$ cat config.mk
export PLATFORM = asap7
export DESIGN_NAME = oisc_port_fifo_flat
export DESIGN_NICKNAME = d
export VERILOG_FILES = /design/src/rtl/oisc_port_fifo_if.sv /design/src/rtl/oisc_port_fifo.sv /design/src/flat_wrapper.sv
export SDC_FILE = /design/constraint.sdc
export NUM_CORES = 1
export LEC_CHECK = 0
export BUFFER_PORTS_ARGS = -buffer_cell BUFx2_ASAP7_75t_R
export CAP_MARGIN = 15
export CORE_MARGIN = 1
export CORE_UTILIZATION = 60
export CORNER = WC
export DETAILED_ROUTE_END_ITERATION = 7
export PLACE_DENSITY = 0.83
export SLEW_MARGIN = 40
export SYNTH_ARGS = -nofsm -noshare
export SYNTH_HDL_FRONTEND = slang
export SYNTH_SLANG_ARGS = --single-unit
$ cat constraint.sdc
# times in ps, capacitances in fF
create_clock -name clk -period 680 [get_ports clk]
set_input_delay 102 -clock clk [delete_from_list [all_inputs] [get_ports clk]]
set_output_delay 102 -clock clk [all_outputs]
set_load 2 [all_outputs]
$ cat src/rtl/oisc_port_fifo_if.sv
// Bus-side and peripheral-side signal bundle for the buffered OISC port.
// Latency: none, wires only.
// Backpressure: carries tx_valid/tx_ready and rx_valid/rx_ready handshakes.
interface oisc_port_fifo_if #(
   parameter int DWIDTH = 8
);
   logic [3:0]        instr_dst;
   logic [7:0]        instr_src;
   logic [DWIDTH-1:0] bus_wdata;
   logic [DWIDTH-1:0] bus_rdata;
   logic              bus_oe;
   logic [DWIDTH-1:0] tx_data;
   logic              tx_valid;
   logic              tx_ready;
   logic [DWIDTH-1:0] rx_data;
   logic              rx_valid;
   logic              rx_ready;

   // Port block view
   modport slave (
      input  instr_dst, instr_src, bus_wdata, tx_ready, rx_data, rx_valid,
      output bus_rdata, bus_oe, tx_data, tx_valid, rx_ready
   );

   // Bus master / peripheral view
   modport master (
      output instr_dst, instr_src, bus_wdata, tx_ready, rx_data, rx_valid,
      input  bus_rdata, bus_oe, tx_data, tx_valid, rx_ready
   );
endinterface

$ cat src/rtl/oisc_port_fifo.sv
// FIFO-backed OISC bus port: bus moves push TX / pop RX, plus a status register.
// Latency: bus push visible on tx_* after one edge; RX push readable next cycle (FWFT).
// Backpressure: tx_valid/tx_ready drain; rx_ready = RX not full; full TX push drops + sets tx_ovf.
module oisc_port_fifo #(
   parameter int         DWIDTH    = 8,
   parameter int         DEPTH     = 4,
   parameter logic [3:0] ADDR_TX   = 4'd12,
   parameter logic [7:0] ADDR_RX   = 8'd35,
   parameter logic [7:0] ADDR_STAT = 8'd34
) (
   input logic             clk,
   input logic             rst_n,
   oisc_port_fifo_if.slave bus
);
   localparam int AW = $clog2(DEPTH);
   localparam int PW = AW + 1;

   logic [DWIDTH-1:0] tx_mem_q [DEPTH];
   logic [DWIDTH-1:0] rx_mem_q [DEPTH];

   logic [PW-1:0] tx_wptr_q, tx_wptr_d, tx_rptr_q, tx_rptr_d;
   logic [PW-1:0] rx_wptr_q, rx_wptr_d, rx_rptr_q, rx_rptr_d;
   logic          tx_ovf_q, tx_ovf_d, rx_udf_q, rx_udf_d;

   logic tx_empty, tx_full, rx_empty, rx_full;
   logic tx_push_req, rx_pop_req, stat_rd;
   logic tx_push, tx_pop, rx_push, rx_pop;
   logic [7:0] status;

   // Flags come only from registered pointers; the extra MSB separates full from empty
   assign tx_empty = (tx_wptr_q == tx_rptr_q);
   assign tx_full  = (tx_wptr_q[AW-1:0] == tx_rptr_q[AW-1:0]) && (tx_wptr_q[AW] != tx_rptr_q[AW]);
   assign rx_empty = (rx_wptr_q == rx_rptr_q);
   assign rx_full  = (rx_wptr_q[AW-1:0] == rx_rptr_q[AW-1:0]) && (rx_wptr_q[AW] != rx_rptr_q[AW]);

   assign tx_push_req = (bus.instr_dst == ADDR_TX);
   assign rx_pop_req  = (bus.instr_src == ADDR_RX);
   assign stat_rd     = (bus.instr_src == ADDR_STAT);

   // A full TX still accepts a push when the head leaves in the same cycle
   assign tx_pop  = !tx_empty && bus.tx_ready;
   assign tx_push = tx_push_req && (!tx_full || tx_pop);
   assign rx_push = bus.rx_valid && !rx_full;
   assign rx_pop  = rx_pop_req && !rx_empty;

   assign status = {2'b00, rx_udf_q, tx_ovf_q, rx_full, rx_empty, tx_full, tx_empty};

   // Next-state pointers and sticky errors; a new error beats the read-to-clear
   always_comb begin
      tx_wptr_d = tx_wptr_q;
      tx_rptr_d = tx_rptr_q;
      rx_wptr_d = rx_wptr_q;
      rx_rptr_d = rx_rptr_q;
      tx_ovf_d  = tx_ovf_q && !stat_rd;
      rx_udf_d  = rx_udf_q && !stat_rd;
      if (tx_push) tx_wptr_d = tx_wptr_q + PW'(1);
      if (tx_pop)  tx_rptr_d = tx_rptr_q + PW'(1);
      if (rx_push) rx_wptr_d = rx_wptr_q + PW'(1);
      if (rx_pop)  rx_rptr_d = rx_rptr_q + PW'(1);
      if (tx_push_req && tx_full && !tx_pop) tx_ovf_d = 1'b1;
      if (rx_pop_req && rx_empty)            rx_udf_d = 1'b1;
   end

   // Pointer and error-flag registers; reset empties both queues
   always_ff @(posedge clk or negedge rst_n) begin
      if (!rst_n) begin
         tx_wptr_q <= '0;
         tx_rptr_q <= '0;
         rx_wptr_q <= '0;
         rx_rptr_q <= '0;
         tx_ovf_q  <= 1'b0;
         rx_udf_q  <= 1'b0;
      end else begin
         tx_wptr_q <= tx_wptr_d;
         tx_rptr_q <= tx_rptr_d;
         rx_wptr_q <= rx_wptr_d;
         rx_rptr_q <= rx_rptr_d;
         tx_ovf_q  <= tx_ovf_d;
         rx_udf_q  <= rx_udf_d;
      end
   end

   // Queue storage; contents are only visible through the pointers so need no reset
   always_ff @(posedge clk) begin
      if (tx_push) tx_mem_q[tx_wptr_q[AW-1:0]] <= bus.bus_wdata;
      if (rx_push) rx_mem_q[rx_wptr_q[AW-1:0]] <= bus.rx_data;
   end

   // Bus read mux: RX head fall-through, status, or zero when not selected
   always_comb begin
      bus.bus_rdata = '0;
      if (rx_pop_req) begin
         if (!rx_empty) bus.bus_rdata = rx_mem_q[rx_rptr_q[AW-1:0]];
      end else if (stat_rd) begin
         bus.bus_rdata = DWIDTH'(status);
      end
   end

   assign bus.bus_oe   = rx_pop_req || stat_rd;
   assign bus.tx_data  = tx_mem_q[tx_rptr_q[AW-1:0]];
   assign bus.tx_valid = !tx_empty;
   assign bus.rx_ready = !rx_full;
endmodule

$ cat src/flat_wrapper.sv
// flat-port wrapper written by rule: the top's interface ports become plain ports
module oisc_port_fifo_flat 
#(
   parameter int         DWIDTH    = 8,
   parameter int         DEPTH     = 4,
   parameter logic [3:0] ADDR_TX   = 4'd12,
   parameter logic [7:0] ADDR_RX   = 8'd35,
   parameter logic [7:0] ADDR_STAT = 8'd34
)
  (clk, rst_n, bus_instr_dst, bus_instr_src, bus_bus_wdata, bus_tx_ready, bus_rx_data, bus_rx_valid, bus_bus_rdata, bus_bus_oe, bus_tx_data, bus_tx_valid, bus_rx_ready);
  oisc_port_fifo_if #(.DWIDTH(DWIDTH)) bus_i ();
  input logic clk;
  input logic rst_n;
  input wire logic [$bits(bus_i.instr_dst)-1:0] bus_instr_dst;
  input wire logic [$bits(bus_i.instr_src)-1:0] bus_instr_src;
  input wire logic [$bits(bus_i.bus_wdata)-1:0] bus_bus_wdata;
  input wire logic [$bits(bus_i.tx_ready)-1:0] bus_tx_ready;
  input wire logic [$bits(bus_i.rx_data)-1:0] bus_rx_data;
  input wire logic [$bits(bus_i.rx_valid)-1:0] bus_rx_valid;
  output wire logic [$bits(bus_i.bus_rdata)-1:0] bus_bus_rdata;
  output wire logic [$bits(bus_i.bus_oe)-1:0] bus_bus_oe;
  output wire logic [$bits(bus_i.tx_data)-1:0] bus_tx_data;
  output wire logic [$bits(bus_i.tx_valid)-1:0] bus_tx_valid;
  output wire logic [$bits(bus_i.rx_ready)-1:0] bus_rx_ready;
  assign bus_i.instr_dst = bus_instr_dst;
  assign bus_i.instr_src = bus_instr_src;
  assign bus_i.bus_wdata = bus_bus_wdata;
  assign bus_i.tx_ready = bus_tx_ready;
  assign bus_i.rx_data = bus_rx_data;
  assign bus_i.rx_valid = bus_rx_valid;
  assign bus_bus_rdata = bus_i.bus_rdata;
  assign bus_bus_oe = bus_i.bus_oe;
  assign bus_tx_data = bus_i.tx_data;
  assign bus_tx_valid = bus_i.tx_valid;
  assign bus_rx_ready = bus_i.rx_ready;
  oisc_port_fifo #(.DWIDTH(DWIDTH), .DEPTH(DEPTH), .ADDR_TX(ADDR_TX), .ADDR_RX(ADDR_RX), .ADDR_STAT(ADDR_STAT)) u_core (.clk(clk), .rst_n(rst_n), .bus(bus_i));
endmodule
$ cat asap7_excerpts/config.mk
# Some lines of asap7/config.mk
# The design's config.mk overrides what is set with ?=.
export DONT_USE_CELLS          = *x1p*_ASAP7* *xp*_ASAP7*
export DONT_USE_CELLS          += SDF* ICG*
export IO_PLACER_H             ?= M4
export IO_PLACER_V             ?= M5
export MIN_ROUTING_LAYER       ?= M2
export MIN_CLK_ROUTING_LAYER   ?= M4
export MAX_ROUTING_LAYER       ?= M7
$ cat asap7_excerpts/tech.lef
# Some lines of asap7/lef/asap7_tech_1x_201209.lef
LAYER M2
  TYPE ROUTING ;
  DIRECTION HORIZONTAL ;
  WIDTH 0.018 ;
  PITCH 0.045 0.036 ;
END M2
LAYER M3
  TYPE ROUTING ;
  DIRECTION VERTICAL ;
  PITCH 0.036 ;
  WIDTH 0.018 ;
END M3
LAYER M4
  TYPE ROUTING ;
  DIRECTION HORIZONTAL ;
  PITCH 0.048 ;
  WIDTH 0.024 ;
END M4
LAYER M5
  TYPE ROUTING ;
  DIRECTION VERTICAL ;
  PITCH 0.048 ;
  WIDTH 0.024 ;
END M5
LAYER M6
  TYPE ROUTING ;
  DIRECTION HORIZONTAL ;
  PITCH 0.064 ;
  WIDTH 0.032 ;
END M6
LAYER M7
  TYPE ROUTING ;
  DIRECTION VERTICAL ;
  PITCH 0.064 ;
  WIDTH 0.032 ;
  TYPE ROUTING ;
  DIRECTION VERTICAL ;
END M7
# Some lines of asap7/lef/asap7sc7p5t_28_R_1x_220121a.lef
SITE asap7sc7p5t
  CLASS CORE ;
  SIZE 0.054 BY 0.270 ;
END asap7sc7p5t
$ cat asap7_excerpts/setRC.tcl
# Some lines of asap7/setRC.tcl
# kohm/um and fF/um, for estimates until the routed wires are extracted.
set_layer_rc -layer M2 -resistance 4.62311E-02 -capacitance 1.84542E-01
set_layer_rc -layer M3 -resistance 3.63251E-02 -capacitance 1.53955E-01
set_layer_rc -layer M4 -resistance 2.03083E-02 -capacitance 1.89434E-01
set_layer_rc -layer M5 -resistance 1.93005E-02 -capacitance 1.71593E-01
set_layer_rc -layer M6 -resistance 1.18619E-02 -capacitance 1.76146E-01
set_layer_rc -layer M7 -resistance 1.25311E-02 -capacitance 1.47030E-01
set_wire_rc -signal -resistance 3.23151E-02 -capacitance 1.73323E-01
set_wire_rc -clock -resistance 5.13971E-02 -capacitance 1.44549E-01
$ cat asap7_excerpts/cells.lib
/* An excerpt, not the whole library; the values are those that the flow read. Cells: for some kinds
   of gate, the type with the most total area after synthesis of the first run. It also covers part
   of the worst setup path after synthesis of the first run. Delay tables are given for some arcs of
   that path. Of an arc's conditions, only those that set its delay on the path are kept. Units and
   nominal conditions, the same in each file, are given once. Other cells, attributes and tables are
   omitted. */
/* asap7/lib/NLDM/asap7sc7p5t_AO_RVT_SS_nldm_211120.lib.gz */
library (asap7sc7p5t_AO_RVT_SS_nldm_211120) {
  delay_model : table_lookup;
  capacitive_load_unit (1,ff);
  leakage_power_unit : "1pW";
  time_unit : "1ps";
  voltage_unit : "1V";
  nom_temperature : 100;
  nom_voltage : 0.63;
  operating_conditions (PVT_0P63V_100C) {
    process : 1;
    temperature : 100;
    voltage : 0.63;
  }
  lu_table_template (delay_template_7x7_x1) {
    variable_1 : input_net_transition;
    variable_2 : total_output_net_capacitance;
  }
  cell (AO21x1_ASAP7_75t_R) {
    area : 0.08748;
    leakage_power () {
      value : 1595.57;
    }
    pin (Y) {
      direction : output;
      function : "(A1 * A2) + (B)";
    }
    pin (A1) {
      direction : input;
      capacitance : 0.514506;
    }
    pin (A2) {
      direction : input;
      capacitance : 0.528252;
    }
    pin (B) {
      direction : input;
      capacitance : 0.529141;
    }
  }
  cell (AO32x1_ASAP7_75t_R) {
    area : 0.11664;
    pin (Y) {
      direction : output;
      function : "(A1 * A2 * A3) + (B1 * B2)";
      timing () {
        related_pin : "B1";
        timing_sense : positive_unate;
        timing_type : combinational;
        when : "(A1 * A2 * !A3 * B2)";
        cell_rise (delay_template_7x7_x1) {
          index_1 ("5, 10, 20, 40, 80, 160, 320");
          index_2 ("0.72, 1.44, 2.88, 5.76, 11.52, 23.04, 46.08");
          values ( \
            "32.9091, 39.0274, 49.4927, 68.5822, 105.593, 179.235, 326.334", \
            "34.4663, 40.7022, 51.1411, 70.1372, 107.161, 180.812, 327.904", \
            "37.7144, 43.8297, 54.2877, 73.396, 110.421, 184.07, 331.173", \
            "44.1145, 50.2219, 60.68, 79.8145, 116.867, 190.53, 337.643", \
            "54.5357, 60.8926, 71.5797, 90.8176, 127.884, 201.566, 348.688", \
            "69.0546, 75.7739, 86.7843, 106.297, 143.821, 217.404, 364.516", \
            "88.828, 96.3394, 107.97, 128.001, 165.307, 239.802, 386.571" \
          );
        }
      }
    }
    pin (A1) {
      direction : input;
      capacitance : 0.466978;
    }
    pin (A2) {
      direction : input;
      capacitance : 0.382854;
    }
    pin (A3) {
      direction : input;
      capacitance : 0.431154;
    }
    pin (B1) {
      direction : input;
      capacitance : 0.415392;
    }
    pin (B2) {
      direction : input;
      capacitance : 0.373094;
    }
  }
}
/* asap7/lib/NLDM/asap7sc7p5t_INVBUF_RVT_SS_nldm_220122.lib.gz */
library (asap7sc7p5t_INVBUF_RVT_SS_nldm_211120) {
  lu_table_template (delay_template_7x7_x1) {
    variable_1 : input_net_transition;
    variable_2 : total_output_net_capacitance;
  }
  cell (BUFx2_ASAP7_75t_R) {
    area : 0.0729;
    pin (Y) {
      direction : output;
      function : "A";
      timing () {
        related_pin : "A";
        timing_sense : positive_unate;
        timing_type : combinational;
        cell_rise (delay_template_7x7_x1) {
          index_1 ("5, 10, 20, 40, 80, 160, 320");
          index_2 ("1.44, 2.88, 5.76, 11.52, 23.04, 46.08, 92.16");
          values ( \
            "24.4071, 29.7048, 39.3654, 58.0474, 95.0163, 168.819, 316.285", \
            "26.3042, 31.6256, 41.1868, 59.9505, 96.839, 170.67, 318.201", \
            "29.897, 35.1704, 44.8399, 63.53, 100.531, 174.337, 321.807", \
            "36.702, 41.9959, 51.6744, 70.2806, 107.291, 181.112, 328.579", \
            "46.8935, 52.3365, 62.1418, 80.8792, 117.768, 191.583, 339.081", \
            "60.9308, 66.7068, 76.5867, 95.437, 132.318, 205.994, 353.48", \
            "79.8397, 86.3696, 96.8407, 115.442, 152.355, 226.391, 373.977" \
          );
        }
      }
    }
    pin (A) {
      direction : input;
      capacitance : 0.5065;
    }
  }
  cell (INVx1_ASAP7_75t_R) {
    area : 0.04374;
    leakage_power () {
      value : 707.158;
    }
    pin (Y) {
      direction : output;
      function : "!A";
    }
    pin (A) {
      direction : input;
      capacitance : 0.578766;
    }
  }
}
/* asap7/lib/NLDM/asap7sc7p5t_SEQ_RVT_SS_nldm_220123.lib */
library (asap7sc7p5t_SEQ_RVT_SS_nldm_220123) {
  cell (DFFHQNx1_ASAP7_75t_R) {
    area : 0.2916;
    leakage_power () {
      value : 3148.24;
    }
    pin (QN) {
      direction : output;
      function : "IQN";
    }
    pin (CLK) {
      direction : input;
      capacitance : 0.446638;
    }
    pin (D) {
      direction : input;
      capacitance : 0.524726;
    }
    ff (IQN,IQNN) {
      clocked_on : "CLK";
      next_state : "!D";
    }
  }
}
/* asap7/lib/NLDM/asap7sc7p5t_SIMPLE_RVT_SS_nldm_211120.lib.gz */
library (asap7sc7p5t_SIMPLE_RVT_SS_nldm_211120) {
  lu_table_template (delay_template_7x7_x1) {
    variable_1 : input_net_transition;
    variable_2 : total_output_net_capacitance;
  }
  cell (AND3x1_ASAP7_75t_R) {
    area : 0.08748;
    leakage_power () {
      value : 1507.8;
    }
    pin (Y) {
      direction : output;
      function : "(A * B * C)";
    }
    pin (A) {
      direction : input;
      capacitance : 0.548668;
    }
    pin (B) {
      direction : input;
      capacitance : 0.511133;
    }
    pin (C) {
      direction : input;
      capacitance : 0.510343;
    }
  }
  cell (NAND2x1_ASAP7_75t_R) {
    area : 0.08748;
    leakage_power () {
      value : 1019.9;
    }
    pin (Y) {
      direction : output;
      function : "(!A) + (!B)";
    }
    pin (A) {
      direction : input;
      capacitance : 0.924899;
    }
    pin (B) {
      direction : input;
      capacitance : 0.924444;
    }
  }
  cell (OR5x1_ASAP7_75t_R) {
    area : 0.11664;
    pin (Y) {
      direction : output;
      function : "(A) + (B) + (C) + (D) + (E)";
      timing () {
        related_pin : "E";
        timing_sense : positive_unate;
        timing_type : combinational;
        cell_fall (delay_template_7x7_x1) {
          index_1 ("5, 10, 20, 40, 80, 160, 320");
          index_2 ("0.72, 1.44, 2.88, 5.76, 11.52, 23.04, 46.08");
          values ( \
            "70.6392, 77.7301, 88.9244, 106.953, 137.914, 195.008, 306.718", \
            "71.802, 78.8959, 90.0949, 108.141, 139.049, 196.184, 307.888", \
            "73.7134, 80.7947, 91.9709, 110.042, 140.961, 198.074, 309.776", \
            "76.7967, 83.8743, 95.0801, 113.129, 144.065, 201.161, 312.884", \
            "81.9727, 89.0235, 100.183, 118.266, 149.24, 206.321, 318.036", \
            "88.1221, 95.5176, 107.078, 125.597, 156.849, 214.146, 325.878", \
            "95.083, 102.879, 114.881, 134.086, 166.15, 224.027, 336.241" \
          );
        }
      }
    }
    pin (A) {
      direction : input;
      capacitance : 0.483058;
    }
    pin (B) {
      direction : input;
      capacitance : 0.434739;
    }
    pin (C) {
      direction : input;
      capacitance : 0.433194;
    }
    pin (D) {
      direction : input;
      capacitance : 0.434474;
    }
    pin (E) {
      direction : input;
      capacitance : 0.47167;
    }
  }
}
# The excerpt's cells in the synthesized netlist of the first run
[synth_cells_by_type]
columns = ["cell_type", "count", "total_area_um2"]
rows = [
  ["DFFHQNx1", 64, 18.662],
  ["AO21x1", 78, 6.823],
  ["AND3x1", 41, 3.587],
  ["INVx1", 72, 3.149],
  ["NAND2x1", 35, 3.062],
  ["BUFx2", 23, 1.677],
  ["AO32x1", 6, 0.700],
  ["OR5x1", 1, 0.117],
  ["types not in the excerpt (23)", 143, 20.427],
  ["total", 463, 58.203],
]

# Slew, load and delay along the worst setup path after synthesis of the first run
# Ideal clock, no wire load.
[synth_launch]
path_type = "input port to output port"
input_arrival_ps = 102.0
[synth_arcs]
columns = ["cell_type", "pins", "edge_in_out", "in_slew_ps", "load_fF", "cell_delay_ps", "t_out_ps"]
rows = [
  ["OR4x1", "D -> Y", "fall -> fall", 0.0, 0.47, 53.7, 155.7],
  ["OR5x1", "E -> Y", "fall -> fall", 19.7, 1.99, 85.0, 240.7],
  ["NOR2x1", "B -> Y", "fall -> rise", 39.8, 4.25, 45.6, 286.3],
  ["AO32x1", "B1 -> Y", "rise -> rise", 69.3, 0.51, 49.9, 336.2],
  ["BUFx2", "A -> Y", "rise -> rise", 20.6, 2.00, 32.2, 368.4],
]
[synth_capture]
arrival_ps = 368.4
t_required_ps = 578.0
path_slack_ps = 209.6

==> results of run 1 <==
[logic make-up after synthesis]
| logic type | Yosys count | share of synthesized area |
|---|---|---|
| DFF | 78 | 0.412 |
| xor gates and xnor gates | 18 | 0.0498 |
| buffers and inverters | 103 | 0.0979 |
| AOI/OAI and AO/OA | 128 | 0.217 |
| other | 1 | 0.000752 |
| and+or+nand+nor | 135 | 0.222 |
[final timing paths]
kind	from	endpoint	cells past startpoint
worst max-delay path	u_core.rx_wptr_q[0]$_DFFE_PN0P_	bus_bus_rdata[2]	5
worst min-delay path	rst_n	u_core.rx_rptr_q[0]$_DFFE_PN0P_	2
worst max register to register	u_core.rx_rptr_q[1]$_DFFE_PN0P_	u_core.rx_wptr_q[2]$_DFFE_PN0P_	5
worst min register to register	u_core.tx_mem_q[2][3]$_DFFE_PP_	u_core.tx_mem_q[2][3]$_DFFE_PP_	1
max in group asynchronous	rst_n	u_core.tx_rptr_q[2]$_DFFE_PN0P_	2
min in group clk	bus_tx_ready	u_core.tx_rptr_q[0]$_DFFE_PN0P_	3
[through the flow]
stage                     cell area, µm²  hold WS (ps)  utilization  std cells
after global routing                64.7          13.6        0.681        592
after floorplan                     58.8          73.8            -        476
after global placement              62.5          80.1        0.658        575
final                               64.7          14.5        0.681        592
after CTS                           64.7          16.6        0.681        592
after detailed placement            62.6          80.4        0.659        575
[worst max-delay path: cells and delay by family, from the launching register on]
family | cells | cell delay, ps
AO/OA/AOI/OAI | 1 | 66
flip-flops | 1 | 148
buffers and inverters | 1 | 37
AND/OR/NAND/NOR | 2 | 113
XOR/XNOR | 1 | 62
[cell type report]
cell class	instances	area, µm²	share of cell area
multi-input combinational	281	28.5	0.441
clock buffer	11	1.30	0.0201
tie	14	0.612	0.00947
inverter	72	3.15	0.0487
timing repair buffer	59	4.32	0.0667
sequential	78	24.0	0.371
clock inverter	5	0.729	0.0113
tap	72	2.10	0.0325
[state kept, by name, indices dropped and copies added, names as in the netlist]
register,flops
u_core.tx_ovf_q,1
u_core.tx_rptr_q,3
u_core.rx_rptr_q,3
u_core.rx_mem_q,32
u_core.rx_wptr_q,3
u_core.tx_mem_q,32
u_core.tx_wptr_q,3
u_core.rx_udf_q,1
[cell usage after synthesis]
cell         instances  area share
AND2x2               8       0.012
OR4x1                4      0.0070
OR3x1                3      0.0045
AO31x2               1      0.0040
XNOR2x2              8       0.022
NAND3x2              2       0.010
OA31x2               1      0.0038
OAI22x1              1      0.0025
BUFx6f               1      0.0025
BUFx4f               4      0.0080
XOR2x2               9       0.025
AO32x1               6       0.012
OA21x2              17       0.030
AND4x1              18       0.032
BUFx3                3      0.0045
NOR2x1              15       0.023
TIEHIx1              1     0.00075
AO21x1              78        0.12
OA211x2             18       0.036
NAND2x2              3      0.0075
BUFx2               23       0.029
DFFASRHQNx1         14       0.091
NAND2x1             35       0.053
DFFHQNx1            64        0.32
OR5x1                1      0.0020
INVx1               72       0.054
NAND3x1              1      0.0028
XOR2x1               1      0.0030
AND5x1               4      0.0080
AOI21x1              6       0.012
AND3x1              41       0.062
[metal layers]
layer / part of all wire / vias up / global-route usage
M1: - / 1642 / -
M6: 0 / 0 / 0
M4: 0.088 / 46 / 0.0224
M3: 0.52 / 240 / 0.209
M2: 0.35 / 2191 / 0.205
M7: 0 / - / 0
M5: 0.041 / 0 / 0.0361
[power by group through the flow]
stage | Clock [W] | Combinational [W] | Sequential, W
after detailed placement | 0 | 0.000246 | 0.000233
final | 0.0000733 | 0.000246 | 0.000228
after global placement | 0 | 0.000243 | 0.000232
after floorplan | 0 | 0.000221 | 0.000226
after global routing | 0.0000769 | 0.000259 | 0.000231
after CTS | 0.0000733 | 0.000247 | 0.000228
[timing repair]
action,CTS,global route
hold endpoints to repair,14,0
setup buffers,0,0
hold buffers,1,0
gates resized for setup,0,0
==> metrics.md, run 1 <==
| Metric | Value |
|---|---|
| M2 WL | 375 µm |
| Pint | 0.000352 W |
| Gr usage total | 0.0972 |
| Minimum clock period | 631 ps |
| Worst-path maximum fanout | 9 |
| Slack of the critical path | between 40 and 50 ps |
| DR iter-0 viols | approximately 130 |
| PD cells | 8470 mW/mm² |
| Post-synth cell types | 31 |
| Initial core utilization | 0.613 |
| Diodes inserted | 0 |
| Fillers | about 500 |
| Core Area | between 90 and 100 µm² |
| Commonest non-fill, non-tap cell in the layout | AO21x1 |
| Routability cong. | approximately 0.55 |
| Num CTS Buffers | 9 |
| Worst path max stage delay | between 100 and 150 ps |
| Pleak | between 700 and 800 nW |
| Dpl ws | roughly 160 ps |
| Clock-pin slew on the worst setup and hold paths | between 60 and 70 ps |
| Combinational Power Share | 0.450 |
| Gr ovfl total | 0 |
| Routed WL | between 1 and 1.5 mm |
| Crit. End Element | output pin |
| Syn_area_per_cell | 0.126 µm² |
| Critical Path Start Type | register |
| Crit share post-route | 0.928 |
| H-tree depth | 3 |
| R2R setup slack | 158 ps |
| Sink Count | approximately 80 |
| Die height | between 10 and 15 µm |
| Sequential share of the synthesized area | 0.412 |
| Final hold viol count | 0 |
| Hold WC Path Type | in -> async |
| Req. time, crit path | slightly below 600 ps |
| Die X | roughly 12 µm |
| Clk pwr share | 0.134 |
| Pin count of the biggest net entering global routing | 35 |
| Slew HR | 0.479 |
| Max Root-Sink Buffers | 2 |
| Wire per inst | approximately 1.8 µm |
| Final Setup Violations | 0 |
| DRC violation count after routing | 0 |
| Worst slew pin tran | 167 ps |
| P_sw | about 0.00019 W |
| RSZ-0062 raised after global routing | false |
| Fin Setup TNS | 0 ps |
| Max Clk Rate | ~1600 MHz |
| Arrival time worst endpoint | 529 ps |
| Root buffer selected by CTS | BUFx2 |
| NumNets Final | about 550 |
| Synthesized flop and latch total | 78 |
| Synth Warn # | 1 |
| Worst Clk Skew | roughly 11 ps |
| Slowest-stage cell, CP | DFFASRHQNx1 |
| Max-slew violations | 0 |
| Most frequent cells in the layout | AO21x1, INVx1, BUFx2 |
| Vias in the first global route | about 4000 |
| Area delta synth->final | 11.1% |
| M3 Routed Length | roughly 550 µm |
| Drt first pass iters | 3 |
| Share of post-route cells with drive strength above 1 | 0.273 |
| Detailed Place HPWL | just under 800 µm |
| Crit-path cells | XNOR2x2 -> AND3x1 -> NOR2x1 -> AO32x1 -> BUFx2 |
| Mapped Area | 58.2 µm² |
| Post-route ant nets | 0 |
| Via count | slightly above 4000 |
| IO buf count | 50 |
| Clk Latency, worst-skew pair | 102 ps |
| Net Sw Frac | 0.356 |
| Area of the die | 140 µm² |
| Peak supply drop | 3.11 mV |
| Max-cap violation count | 0 |
| Syn Inst Count | between 400 and 500 |
| Pwr Total | between 0.0005 and 0.0006 W |
| Crit Path Class | reg -> out |
| First-pass GRT wire length | 1.76 mm |
| Outcome | complete, no violations |
| TritonCTS clock tree | done |
| Io pins | 51 |
| Seq pwr share | 0.416 |
| Routed via count divided by cell count | between 6 and 7 |
| M4 wire length | 93 µm |
| Std-Cell Rows | 36 |
(Power assumes the default switching activity.)
==> run 2, diff against run 1 <==
--- a/config.mk
+++ b/config.mk
@@ -11,7 +11,7 @@
 export CORE_UTILIZATION = 60
 export CORNER = WC
 export DETAILED_ROUTE_END_ITERATION = 7
-export PLACE_DENSITY = 0.83
+export PLACE_DENSITY = 0.84
 export SLEW_MARGIN = 40
 export SYNTH_ARGS = -nofsm -noshare
 export SYNTH_HDL_FRONTEND = slang
==> run 2 against run 1 <==
  * Fmax rose by 2.2%
  * Via count is 0.95% lower
  * Critical path type unchanged
  * Clock skew is 2.8 ps lower
  * Critical endpoint is now bus_bus_rdata[0]
  * Die area unchanged
  * Count of clock-buffer cells in the layout up 1
  * Hold slack improved by 8.7 ps
  * Core utilization down 0.69 points
  * Total power fell by 3.7%
  * Critical path depth stayed put
  * Combinational power barely moved
==> metrics.md, run 2 (synthesized netlist as in run 1, its figures left out) <==
| Metric | Value |
|---|---|
| Die X | between 10 and 15 µm |
| Vias in the first global route | between 3000 and 4000 |
| Critical Path Start Type | register |
| M4 wire length | approximately 100 µm |
| Minimum clock period | 618 ps |
| # hold bufs at CTS | 1 |
| Req. time, crit path | approximately 580 ps |
| Hold WC Path Type | in -> async |
| Register area | ~24 µm² |
| Most frequent cells in the layout | AO21x1, INVx1, BUFx2 |
| Final hold viol count | 0 |
| Peak supply drop | 3.24 mV |
| Fillers | 498 |
| Sink Count | 78 |
| Core Area | 95.0 µm² |
| Crit. End Element | output pin |
| Die height | 11.8 µm |
| Fin Setup TNS | 0 ps |
| Final Setup Violations | 0 |
| Diodes inserted | 0 |
| Clock-pin slew on the worst setup and hold paths | 57 ps |
| Std-Cell Rows | 36 |
| Cells after DPL | ~580 |
| Area delta synth->final | 9.97% |
| # Post-CTS Setup Buffers | 0 |
| Cell count of the worst reg-to-reg path | 7 |
| RSZ-0062 raised after global routing | false |
| M2 WL | about 360 µm |
| Detailed Place HPWL | between 700 and 800 µm |
| Final core occ | 0.674 |
| DR iter-0 viols | 104 |
| Max Root-Sink Buffers | 2 |
| Max-slew violations | 0 |
| Worst slew pin tran | 166 ps |
| NumNets Final | 549 |
| Outcome | complete, no violations |
| Area of the die | 140 µm² |
| M3 Routed Length | approximately 540 µm |
| R2R setup slack | approximately 170 ps |
| Crit share post-route | 0.908 |
| Clk Latency, worst-skew pair | ~100 ps |
| Reg-to-Reg Start | u_core.tx_wptr_q[0]$_DFFE_PN0P_ |
| First-pass GRT wire length | around 1.7 mm |
| Gr usage total | 0.0961 |
| Dpl ws | about 160 ps |
| PD cells | slightly above 8000 mW/mm² |
| Worst Clk Skew | just over 8 ps |
| Slew HR | 0.482 |
| Routed WL | 1.05 mm |
| Worst-path maximum fanout | 9 |
| Max-cap violation count | 0 |
| H-tree depth | 3 |
| Io pins | 51 |
| Routed via count divided by cell count | roughly 6.9 |
| Via count | 4080 |
| Post-route ant nets | 0 |
| Routability cong. | roughly 0.57 |
| Max Clk Rate | between 1500 and 2000 MHz |
| Resized Gates After CTS | 0 |
| DRC violation count after routing | 0 |
| Wire per inst | between 1.5 and 2 µm |
| Arrival time worst endpoint | 516 ps |
| Initial core utilization | 0.613 |
| Root buffer selected by CTS | BUFx2 |
| Pin count of the biggest net entering global routing | 35 |
| TritonCTS clock tree | done |
| Drt first pass iters | 4 |
| Multi-input gate area | between 20 and 30 µm² |
| Gr ovfl total | 0 |
| Num CTS Buffers | 9 |
| Finished Layout Cells | between 500 and 600 |
| Slack of the critical path | between 60 and 70 ps |
| Commonest non-fill, non-tap cell in the layout | AO21x1 |
| IO buf count | 50 |
| Share of post-route cells with drive strength above 1 | 0.274 |
| Pleak | roughly 690 nW |
| Crit Path Class | reg -> out |
| Worst reg2reg path endpoint | u_core.tx_mem_q[1][2]$_DFFE_PP_ |
run 2: cell count changes in the layout (fill, tap and decap cells not counted), sizes merged:
| cell | previous run | this run |
|---|---|---|
| CKINVDC | 1 | 0 |
| INV | 76 | 75 |
| BUF | 70 | 73 |
run 2: cell type report:
type | instances | area share
clock buffer | 12 | 0.0144
inverter | 72 | 0.0492
tap | 72 | 0.0328
clock inverter | 3 | 0.00387
tie | 14 | 0.00957
multi-input combinational | 281 | 0.445
sequential | 78 | 0.374
timing repair buffer | 61 | 0.0706
run 2: critical path, cell delays in order, from the launching register on:
cell and delay [ps]:
DFFASRHQNx1 147, XNOR2x2 63, AND3x1 57, NOR2x1 53, AO32x1 61, BUFx2 36
run 2: how the worst max path moves through the flow:
stage	from	end	slack, ps	depth (start not counted)
after floorplan	bus_instr_src[3]	bus_bus_rdata[4]	210	5
after global placement	bus_instr_src[3]	bus_bus_rdata[4]	167	6
after detailed placement	bus_instr_src[3]	bus_bus_rdata[5]	162	6
after CTS	u_core.rx_wptr_q[0]$_DFFE_PN0P_	bus_bus_rdata[2]	64	5
after global routing	u_core.rx_wptr_q[0]$_DFFE_PN0P_	bus_bus_rdata[3]	45	5
final	u_core.rx_wptr_q[0]$_DFFE_PN0P_	bus_bus_rdata[0]	62	5
run 2: through the flow:
stage / instance area (µm²) / hold slack (ps) / power [W]
5_1_grt: 64.0 / 20.3 / 0.000547
3_5_place_dp: 62.8 / 80.5 / 0.000480
6_report: 64.0 / 23.2 / 0.000527
4_1_cts: 64.0 / 22.0 / 0.000528
2_1_floorplan: 58.8 / 73.8 / 0.000448
3_3_place_gp: 62.6 / 79.8 / 0.000475
run 2: layer usage:
layer,part of all wire,track usage
M2,0.34,0.205
M3,0.52,0.201
M4,0.096,0.0221
M5,0.043,0.0404
M6,0,0
M7,0,0
run 2: power by group:
part / switching (W) / total [W] / internal [W]
clock: 0.0000356 / 0.0000521 / 0.0000165
sequential: 0.0000307 / 0.000227 / 0.000196
combinational: 0.000122 / 0.000248 / 0.000126
total: 0.000188 / 0.000527 / 0.000339
==> run 3, diff against run 2 <==
--- a/config.mk
+++ b/config.mk
@@ -8,10 +8,10 @@
 export BUFFER_PORTS_ARGS = -buffer_cell BUFx2_ASAP7_75t_R
 export CAP_MARGIN = 15
 export CORE_MARGIN = 1
-export CORE_UTILIZATION = 60
+export CORE_UTILIZATION = 59
 export CORNER = WC
 export DETAILED_ROUTE_END_ITERATION = 7
-export PLACE_DENSITY = 0.84
+export PLACE_DENSITY = 0.83
 export SLEW_MARGIN = 40
 export SYNTH_ARGS = -nofsm -noshare
 export SYNTH_HDL_FRONTEND = slang
==> constraint.sdc (replaced) <==
# times in ps, capacitances in fF
create_clock -name clk -period 640 [get_ports clk]
set_input_delay 96 -clock clk [delete_from_list [all_inputs] [get_ports clk]]
set_output_delay 96 -clock clk [all_outputs]
set_load 2 [all_outputs]
==> run 3 against run 2 <==
  * Wire length is 3.2% higher
  * First-iteration DRC count grew 41%
  * Via count grew 2.1%
  * Core utilization down 0.42 points
  * Register-to-register slack lost 53 ps
==> metrics.md, run 3 (synthesized netlist as in run 1, its figures left out) <==
| Metric | Value |
|---|---|
| Outcome | complete, no violations |
| M2 WL | between 300 and 400 µm |
| Most frequent cells in the layout | AO21x1, INVx1, BUFx2 |
| Io pins | 51 |
| Num CTS Buffers | 9 |
| Pleak | approximately 700 nW |
| Worst slew pin tran | approximately 170 ps |
| Final hold viol count | 0 |
| Final Instance Area | approximately 64 µm² |
| Std-Cell Rows | 36 |
| M3 Routed Length | between 500 and 600 µm |
| Hold WC Path Type | in -> async |
| Delay-heaviest family, CP | compound AO/OA/AOI/OAI gates |
| Worst Setup SP | u_core.rx_rptr_q[1]$_DFFE_PN0P_ |
| Die X | between 10 and 15 µm |
| Drt first pass iters | 3 |
| Clk Latency, worst-skew pair | slightly below 100 ps |
| Reg-to-Reg Start | u_core.tx_wptr_q[0]$_DFFE_PN0P_ |
| Area of the die | 142 µm² |
| Routed via count divided by cell count | 7.04 |
| Area delta synth->final | 10.5% |
| Crit Path Class | reg -> out |
| Cell count of the worst reg-to-reg path | 5 |
| Worst Clk Skew | about 13 ps |
| Fin Setup TNS | 0 ps |
| Worst path max stage delay | 139 ps |
| Dpl ws | ~130 ps |
| DR iter-0 viols | 147 |
| Clock-pin slew on the worst setup and hold paths | approximately 59 ps |
| Detailed Place HPWL | roughly 800 µm |
| RSZ-0062 raised after global routing | false |
| Slowest-stage cell, CP | DFFASRHQNx1 |
| Commonest non-fill, non-tap cell in the layout | AO21x1 |
| NumNets Final | between 500 and 600 |
| Worst-path maximum fanout | 16 |
| Share of post-route cells with drive strength above 1 | 0.273 |
| Final Setup Violations | 0 |
| Sink Count | between 70 and 80 |
| Via count | between 4000 and 5000 |
| Routability cong. | 0.572 |
| IO buf count | 50 |
| Crit. End Element | output pin |
| Req. time, crit path | ~540 ps |
| Initial core utilization | 0.606 |
| H-tree depth | 3 |
| CP dominant cell by count | BUFx2 |
| Peak supply drop | 3.35 mV |
| Fillers | 538 |
| First-pass GRT wire length | about 1.8 mm |
| Max-slew violations | 0 |
| Arrival time worst endpoint | 527 ps |
| Slew HR | 0.473 |
| Crit-path cells | BUFx2 -> NAND2x1 -> OA211x2 -> AO21x1 -> AO32x1 -> BUFx2 |
| Slack of the critical path | about 17 ps |
| Minimum clock period | approximately 620 ps |
| Die height | between 10 and 15 µm |
| Gr usage total | 0.0975 |
| Max Clk Rate | 1600 MHz |
| TritonCTS clock tree | done |
| Diodes inserted | 0 |
| Worst reg2reg path endpoint | u_core.tx_mem_q[0][2]$_DFFE_PP_ |
| Root buffer selected by CTS | BUFx2 |
| Routed WL | approximately 1.1 mm |
| Critical Path Start Type | register |
| Crit share post-route | 0.974 |
| Wire per inst | roughly 1.8 µm |
| Placed Instance Area | roughly 63 µm² |
| M4 wire length | between 100 and 150 µm |
| Post-route ant nets | 0 |
| Gr ovfl total | 0 |
| DRC violation count after routing | 0 |
| Pin count of the biggest net entering global routing | 35 |
| Max-cap violation count | 0 |
| Vias in the first global route | 3906 |
| Max Root-Sink Buffers | 2 |
| Core Area | roughly 96 µm² |
| R2R setup slack | 113 ps |
| PD cells | ~9000 mW/mm² |
| Worst Path Buf+Inv | 2 |
==> run 3: changes by cell type in the layout (fill, tap and decap cells not counted) <==
cell / change
BUFx4f: -1
BUFx24: +1
BUFx2: +2
BUFx3: -3
INVx5: -1
BUFx10: +1
==> run 3: worst max path at each step <==
| stage | end | depth (start not counted) | slack, ps |
|---|---|---|---|
| 2_1_floorplan | bus_bus_rdata[0] | 6 | 180 |
| 3_3_place_gp | bus_bus_rdata[5] | 6 | 137 |
| 3_5_place_dp | bus_bus_rdata[5] | 6 | 129 |
| 4_1_cts | bus_bus_rdata[5] | 6 | 20 |
| 5_1_grt | bus_bus_rdata[4] | 6 | 0.1 |
| 6_report | bus_bus_rdata[4] | 6 | 17 |
==> run 3: layout make-up <==
type | count | area [µm²] | area share
clock buffers | 14 | 1.52 | 0.0236
clock inverters | 2 | 0.146 | 0.00227
inverters | 72 | 3.15 | 0.0490
multi-input cells | 281 | 28.5 | 0.443
flip-flops and latches | 78 | 24.0 | 0.373
well taps | 72 | 2.10 | 0.0326
tie cells | 14 | 0.612 | 0.00952
repair buffers | 59 | 4.33 | 0.0673
==> run 3: power by group <==
part,switching [W],internal [W],total [W]
Clock,0.0000378,0.0000330,0.0000708
Combinational,0.000130,0.000132,0.000263
Sequential,0.0000342,0.000209,0.000243
==> run 3: stage by stage <==
| stage | std cells | power [W] | hold WS [ps] | util |
|---|---|---|---|---|
| after floorplan | 476 | 0.000476 | 67.8 | - |
| after global placement | 575 | 0.000506 | 79.9 | 0.651 |
| final | 592 | 0.000577 | 18.0 | 0.670 |
| after global routing | 592 | 0.000597 | 8.49 | 0.670 |
| after detailed placement | 575 | 0.000510 | 83.6 | 0.651 |
| after CTS | 592 | 0.000577 | 13.7 | 0.669 |
==> run 3: per-layer routing <==
| metal | global-route usage | part of all wire | vias up |
|---|---|---|---|
| M1 | - | - | 1641 |
| M2 | 0.221 | 0.36 | 2201 |
| M3 | 0.198 | 0.50 | 278 |
| M4 | 0.0230 | 0.10 | 47 |
| M5 | 0.0342 | 0.035 | 0 |
| M6 | 0 | 0 | 0 |
| M7 | 0 | 0 | - |
==> run 3: repair_timing <==
item	CTS	global route
hold endpoints to repair	14	0
gates resized for setup	0	1
endpoints found under the setup margin	0	1
hold buffers	1	0
setup buffers	0	0
